### src/rtl/joy_serial_scanner.sv
// Serial joystick scanner for a 74HC165-style chain, with per-bit debounce.
// Optional debounce counters are built when JOY_SCANNER_DEBOUNCE_EN is defined.
module joy_serial_scanner #(
  parameter int unsigned NJOY           = 2,
  parameter int unsigned JBITS          = 6,
  parameter int unsigned CLKDIV         = 14,
  parameter int unsigned DEBOUNCE_SCANS = 3
) (
  input  logic                    sysclk,
  input  logic                    rst_n,
  input  logic                    enable,
  input  logic                    sr_data,
  output logic                    sr_load_n,
  output logic                    sr_clk,
  output logic [NJOY*JBITS-1:0]   joy_n,
  output logic                    scan_done
);

  localparam int unsigned N    = NJOY * JBITS;
  localparam int unsigned DIVW = $clog2(CLKDIV);
  localparam int unsigned BITW = $clog2(N);

  if (NJOY < 1 || NJOY > 4 || (JBITS != 6 && JBITS != 8) || CLKDIV < 2 ||
      DEBOUNCE_SCANS < 1) begin : g_param_check
    $error("joy_serial_scanner: parameter out of range");
  end

  typedef enum logic [2:0] {
    S_IDLE, S_LOAD, S_SETTLE, S_LOW, S_HIGH, S_UPDATE
  } state_t;

  state_t          state, state_next;
  logic [DIVW-1:0] div;
  logic [BITW-1:0] idx, idx_next;
  logic [N-1:0]    raw;
  logic            tick;
  logic            capture;
  logic            load_n_next;
  logic            clk_next;

  assign tick = (div == DIVW'(CLKDIV - 1));

  // Free-running tick divider
  always_ff @(posedge sysclk) begin
    if (!rst_n) div <= '0;
    else        div <= tick ? '0 : div + DIVW'(1);
  end

  always_ff @(posedge sysclk) begin
    if (!rst_n) begin
      state     <= S_IDLE;
      idx       <= '0;
      sr_load_n <= 1'b1;
      sr_clk    <= 1'b0;
      scan_done <= 1'b0;
    end else begin
      state     <= state_next;
      idx       <= idx_next;
      sr_load_n <= load_n_next;
      sr_clk    <= clk_next;
      scan_done <= (state == S_UPDATE);
    end
  end

  // UPDATE is a single cycle so UPDATE plus IDLE together take one tick period
  always_comb begin
    state_next = state;
    idx_next   = idx;
    capture    = 1'b0;
    case (state)
      S_IDLE:   if (tick && enable) state_next = S_LOAD;
      S_LOAD:   if (tick) state_next = S_SETTLE;
      S_SETTLE: if (tick) begin
        state_next = S_LOW;
        idx_next   = '0;
      end
      S_LOW:    if (tick) begin
        capture    = 1'b1;
        state_next = (idx == BITW'(N - 1)) ? S_UPDATE : S_HIGH;
      end
      S_HIGH:   if (tick) begin
        state_next = S_LOW;
        idx_next   = idx + BITW'(1);
      end
      S_UPDATE: state_next = S_IDLE;
      default:  state_next = S_IDLE;
    endcase
    load_n_next = (state_next != S_LOAD);
    clk_next    = (state_next == S_HIGH);
  end

  always_ff @(posedge sysclk) begin
    if (!rst_n)       raw      <= '1;
    else if (capture) raw[idx] <= sr_data;
  end

`ifdef JOY_SCANNER_DEBOUNCE_EN
  localparam int unsigned CNTW = $clog2(DEBOUNCE_SCANS) + 1;

  logic [CNTW-1:0] cnt [N];

  // A bit flips only after DEBOUNCE_SCANS consecutive disagreeing scans
  always_ff @(posedge sysclk) begin
    if (!rst_n) begin
      joy_n <= '1;
      for (int i = 0; i < N; i++) cnt[i] <= '0;
    end else if (state == S_UPDATE) begin
      for (int i = 0; i < N; i++) begin
        if (raw[i] == joy_n[i]) begin
          cnt[i] <= '0;
        end else if (cnt[i] == CNTW'(DEBOUNCE_SCANS - 1)) begin
          joy_n[i] <= raw[i];
          cnt[i]   <= '0;
        end else begin
          cnt[i] <= cnt[i] + CNTW'(1);
        end
      end
    end
  end
`else
  always_ff @(posedge sysclk) begin
    if (!rst_n)                 joy_n <= '1;
    else if (state == S_UPDATE) joy_n <= raw;
  end
`endif

endmodule

### config.mk
export PLATFORM = asap7
export DESIGN_NAME = joy_serial_scanner
export DESIGN_NICKNAME = d
export VERILOG_FILES = /design/src/rtl/joy_serial_scanner.sv
export SDC_FILE = /design/constraint.sdc
export NUM_CORES = 1
export LEC_CHECK = 0
export BUFFER_PORTS_ARGS = -buffer_cell BUFx2_ASAP7_75t_R
export CELL_PAD_IN_SITES_DETAIL_PLACEMENT = 0
export CELL_PAD_IN_SITES_GLOBAL_PLACEMENT = 1
export CORE_AREA = 1 1 12.2 6.9
export CORNER = TC
export DETAILED_ROUTE_END_ITERATION = 16
export DIE_AREA = 0 0 13.2 7.9
export GPL_TIMING_DRIVEN = 0
export PLACE_DENSITY_LB_ADDON = 0.1
export SETUP_SLACK_MARGIN = 40.0
export SYNTH_ARGS = -nofsm -noshare
export SYNTH_HDL_FRONTEND = slang
export SYNTH_SLANG_ARGS = --single-unit
### constraint.sdc
# times in ps, capacitances in fF
create_clock -name sysclk -period 270 [get_ports sysclk]
set_clock_uncertainty 5 [all_clocks]
set_input_delay 40.5 -clock sysclk [delete_from_list [all_inputs] [get_ports sysclk]]
set_output_delay 40.5 -clock sysclk [all_outputs]
set_load 1 [all_outputs]
Word-level counts from Yosys, hierarchy flattened
Index checks and enable logic that the tools add are counted.

Register bits: 38. Output and inout port bits: 15. Word-level logic and storage cells: 45. Bits of input ports: 4.

Order comparisons: 2. Bitwise gates (word level): 1. Mux-type cells: 14. Add/subtract/negate cells: 2. Reductions and logical operators: 7. Equality and inequality tests: 11.

Operator list (count): 12-bit bitwise mux (1); 3-bit two-way mux (4); 3-bit one-hot mux with 4 select lines (1); 3-bit == test (second input constant) (3); 4-bit by 1-bit adder with 4-bit output (second input constant) (2); 4-bit == test (second input constant) (2); 4-bit two-way mux (2); 4-bit one-hot mux with 2 select lines (1); 3-bit by 2-bit == test with 1-bit output (second input constant) (2); 4-bit by 5-bit less-than comparator with 1-bit output (second input constant) (1); 1-bit demux with 4-bit select (1); 4-bit by 1-bit >= comparator with 1-bit output (second input constant) (1); 1-bit two-way mux (4); 2-bit inequality test (second input constant) (2); 2-bit OR reduction (2); 3-bit by 1-bit == test with 1-bit output (second input constant) (1); 3-bit zero test (1); 3-bit by 1-bit inequality test with 1-bit output (second input constant) (1); 3-bit AND reduction (1); 1-bit logical AND (2); 2-bit nonzero test (1); 1-bit NOT (1).

Depth between registers and ports, before layout
Word-level depth: 5. Depth in mapped cells: 6. Gate-level depth less buffers: 4.

Worst setup path after synthesis
Ideal clock, no wire load.

Kind: register to register. Start: reg div[0]. End: reg raw[5]. Arrival time: 240.5 ps. Clock period less this slack: 251.1 ps. Buffers on the path: 1. Cell stages (with the launch flop): 6. Data required time: 259.3 ps. Library setup time: 5.7 ps. Slack: 18.9 ps. Cell sequence: DFFHQNx1 OR2x6 OR5x1 BUFx6f OR5x1 OA21x2.

Cells in the longest elaborated chain, start to end: 3.

Ends and longest elaborated chain: start: declaration (line 33) `logic [DIVW-1:0] div;`; start signal: assignment (line 46) `else div <= tick ? '0 : div + DIVW'(1);`; 4-bit == test (line 41) `assign tick = (div == DIVW'(CLKDIV - 1));`; 1-bit two-way mux (line 77) `S_LOW: if (tick) begin`; 1-bit two-way mux (line 70) `case (state)`; end signal: indexed assignment (line 94) `else if (capture) raw[idx] <= sr_data;`; end: declaration (line 35) `logic [N-1:0] raw;`.

Every way passes these cells. A chain may end at the register's enable or synchronous reset.

Final worst setup path
Start: reg div[0]. End: reg raw[3].

The elaborated chain is that of the path after synthesis.

==> flow_summary.ini <==
[clock_tree]
cts_root_buffer = BUFx4_ASAP7_75t_R
cts_inserted_buffers = 5
ctsLongestPathBuffers = 2
insertion_delay_ps = 56
cts_htree_levels = 2
clk_transition_reported_paths_ps = 23
tritoncts = built
clock-sinks = 38

[power]
power.ir.vdd_worst_mv = 4.54
internal_power_w = 0.000216
static-leakage-power_nw = 35.0
swShare = 0.229
p_clk_frac = 0.343
p_comb_frac = 0.059
sequential_power_share = 0.598
switchingPower_w = 0.0000642
power.density_nw_per_um2 = 8290

[flow_run]
max-cap-violations = 0

[drt]
iteration_0_drc_markers = 38
detail-route-antenna-nets = 0
route.vias.total = 2218
drt_wl_total_um = 564
via_per_inst = 7.06
route.detailed.drc = 0
detailedRoute.firstPassIterationCount = 3
wl_per_cell_um = 1.80

[yosys]
synth-seq-cells = 38
adder_and_majority_cell_fraction_of_the_synthesized_area = 0
yosys.area.top_type_share = 0.384
synth_compound_gate_area_share = 0.167
synth_warnings = 1
synth_simple_gate_area_share = 0.355
postSynthAreaPerCell_sq_um = 0.122
mappedNetlistNets = 240
seq_area_frac_synth = 0.384
synthesis.instances = 236
netlist.top_cell.by_area = DFFHQNx1_ASAP7_75t_R
synth_comb_area_leader = simple AND/OR/NAND/NOR gates
syn_area_sq_um = 28.9
synth_xor_xnor_area_share = 0.0111
synth_unique_cells = 27
synth_area_leaders = DFFHQNx1_ASAP7_75t_R 38%, NAND2x1_ASAP7_75t_R 12%, AO21x1_ASAP7_75t_R 5.8%

[worst_setup_path]
worst_path_largest_cell_delay_ps = 69
worstPathCellList = OR2x6, OR5x1, BUFx6f, OR4x2, OA21x2
timing.critical_path.buf_inv = 1
timing.setup.critical_path_class = reg -> reg
critical_path.slowest_cell = DFFHQNx2_ASAP7_75t_R
worst_setup_path_start_kind = flop
cpLargestDelayFamily = simple AND/OR/NAND/NOR gates
cp.required_ps = 317
worst-path-max-fanout = 10
critical_path_arrival_ps = 292
worstSetupEndpointType = flop

[layout]
drive_above_1_share = 0.393
final_common_cell = NAND2x1_ASAP7_75t_R
diodes = 0
filler_cell_count_in_the_final_layout = 357
syn2layout_area_growth_pct = 17.0
finish.net_count = 276
layout.cells.most_common_list = 39 x NAND2x1_ASAP7_75t_R, 36 x DFFHQNx1_ASAP7_75t_R, 23 x INVx1_ASAP7_75t_R, 23 x BUFx2_ASAP7_75t_R, 19 x AO21x1_ASAP7_75t_R
postLayoutCellArea_sq_um = 33.8
fin_util = 0.535

[sta]
final.setup.worst_slack_ps = 25.0
setup_total_negative_slack_ps = 0
layout_min_cycle_time_ps = 245
timing.final.hold_violations = 0
maxSlewViolCount = 0
setup-violations-final = 0
worst-slew-pin-transition_ps = 69.7
post-route-period-util = 0.908
clock.fmax_mhz = 4080
grt_setup_unrepaired = true
max-slew-margin-rel = 0.782

[hold_path]
hold_path_class = in -> reg

[global_route]
first_global_vias = 1987
wire_length_of_the_first_global_routing_pass_um = 946
grt_max_degree = 12
grt_util_all_layers = 0.0717
grt.overflow.total = 0

[status]
outcome = completed

[floorplanning]
placementRows = 21
top_level_ports = 19
core_region_area_sq_um = 63.1
die-width_um = 13.2
initial_core_util = 0.457
floorplan.die_area_sq_um = 104
dieHeight_um = 7.90

[placed_design]
pre_cts_slack_ps = 19.2
detailedPlacementHpwl_um = 420
port_buffers = 18
globalplace.congestion = 0.582
placed_cell_area_sq_um = 31.5
final cells by class:
cell class,instances,area (sq um),area share
sequential,38,11.1,0.329
tap,42,1.22,0.0363
inverter,26,1.18,0.0350
clock inverter,1,0.0729,0.00216
clock buffer,6,0.627,0.0186
buffer,14,1.36,0.0402
timing repair buffer,29,2.27,0.0674
multi-input combinational,158,15.9,0.471
through the flow:
stage	total power (W)	hold WS, ps	instances
floorplan	0.000185	56.8	236
global placement	0.000188	63.9	296
detailed placement	0.000188	64.2	296
CTS	0.000281	11.8	313
global route	0.000287	11.7	314
finish	0.000280	12.2	314
timing repair:
action,in CTS,in global routing
hold buffers,0,0
pin swaps,5,6
setup buffers,10,1
resized for setup,13,4
endpoints found under the setup margin,27,28
logic make-up (layout without fill, tap and decap cells):
family | after synthesis | after routing
compound gates | 47 | 47
buf+inv | 40 | 76
flops | 38 | 38
xor+xnor | 2 | 2
simple gates | 109 | 109
routing by layer:
| metal | GRT usage | vias up | routed length [um] |
|---|---|---|---|
| M6 | 0 | 0 | 0 |
| M7 | 0 | - | 0 |
| M5 | 0.0154 | 0 | 10 |
| M4 | 0.0233 | 18 | 57 |
| M1 | - | 881 | - |
| M2 | 0.195 | 1167 | 280 |
| M3 | 0.116 | 152 | 215 |
power by group through the flow:
stage                      clock, W  sequential, W  combinational (W)
after floorplan                   0       0.000174          0.0000108
after global placement            0       0.000175          0.0000133
after detailed placement          0       0.000175          0.0000134
after CTS                 0.0000975       0.000167          0.0000159
after global routing       0.000102       0.000167          0.0000174
final                     0.0000959       0.000167          0.0000166
state kept, by name (all words and copies together), names as in the netlist:
register and cells:
scan_done 1, idx 4, raw 12, sr_clk 1, sr_load_n 1, joy_n 12
div 4, state 3
tightest hold or removal path, cell delays in order:
cell and delay, ps:
BUFx2_ASAP7_75t_R 14, AND3x1_ASAP7_75t_R 25, OAI21x1_ASAP7_75t_R 9
path summary, 6_finish.rpt:
path	to	startpoint	depth (start not counted)	slack, ps
worst max register to register	raw[3]$_SDFFE_PN1P_	div[0]$_SDFF_PP0_	5	25
worst min register to register	joy_n[0]$_SDFFE_PN1P_	joy_n[0]$_SDFFE_PN1P_	2	64
worst max-delay path	raw[3]$_SDFFE_PN1P_	div[0]$_SDFF_PP0_	5	25
worst min-delay path	sr_load_n$_SDFF_PN1_	enable	3	12
synthesized netlist by cell type:
| cell type | n |
|---|---|
| OR4x2_ASAP7_75t_R | 6 |
| XNOR2x2_ASAP7_75t_R | 1 |
| OR2x2_ASAP7_75t_R | 3 |
| INVx1_ASAP7_75t_R | 26 |
| OR5x1_ASAP7_75t_R | 7 |
| BUFx6f_ASAP7_75t_R | 2 |
| NAND2x1_ASAP7_75t_R | 39 |
| OR4x1_ASAP7_75t_R | 3 |
| OR3x1_ASAP7_75t_R | 8 |
| AND5x1_ASAP7_75t_R | 3 |
| OA21x2_ASAP7_75t_R | 15 |
| AND3x1_ASAP7_75t_R | 12 |
| DFFHQNx1_ASAP7_75t_R | 38 |
| OA31x2_ASAP7_75t_R | 1 |
| OR2x6_ASAP7_75t_R | 1 |
| OAI21x1_ASAP7_75t_R | 4 |
| AOI21x1_ASAP7_75t_R | 2 |
| NOR2x1_ASAP7_75t_R | 4 |
| BUFx4f_ASAP7_75t_R | 1 |
| AND4x1_ASAP7_75t_R | 8 |
| BUFx3_ASAP7_75t_R | 3 |
| BUFx2_ASAP7_75t_R | 8 |
| AO21x1_ASAP7_75t_R | 19 |
| AND2x2_ASAP7_75t_R | 15 |
| XOR2x2_ASAP7_75t_R | 1 |
| AO32x1_ASAP7_75t_R | 5 |
| OA211x2_ASAP7_75t_R | 1 |
Power figures use the tool's default switching activity.
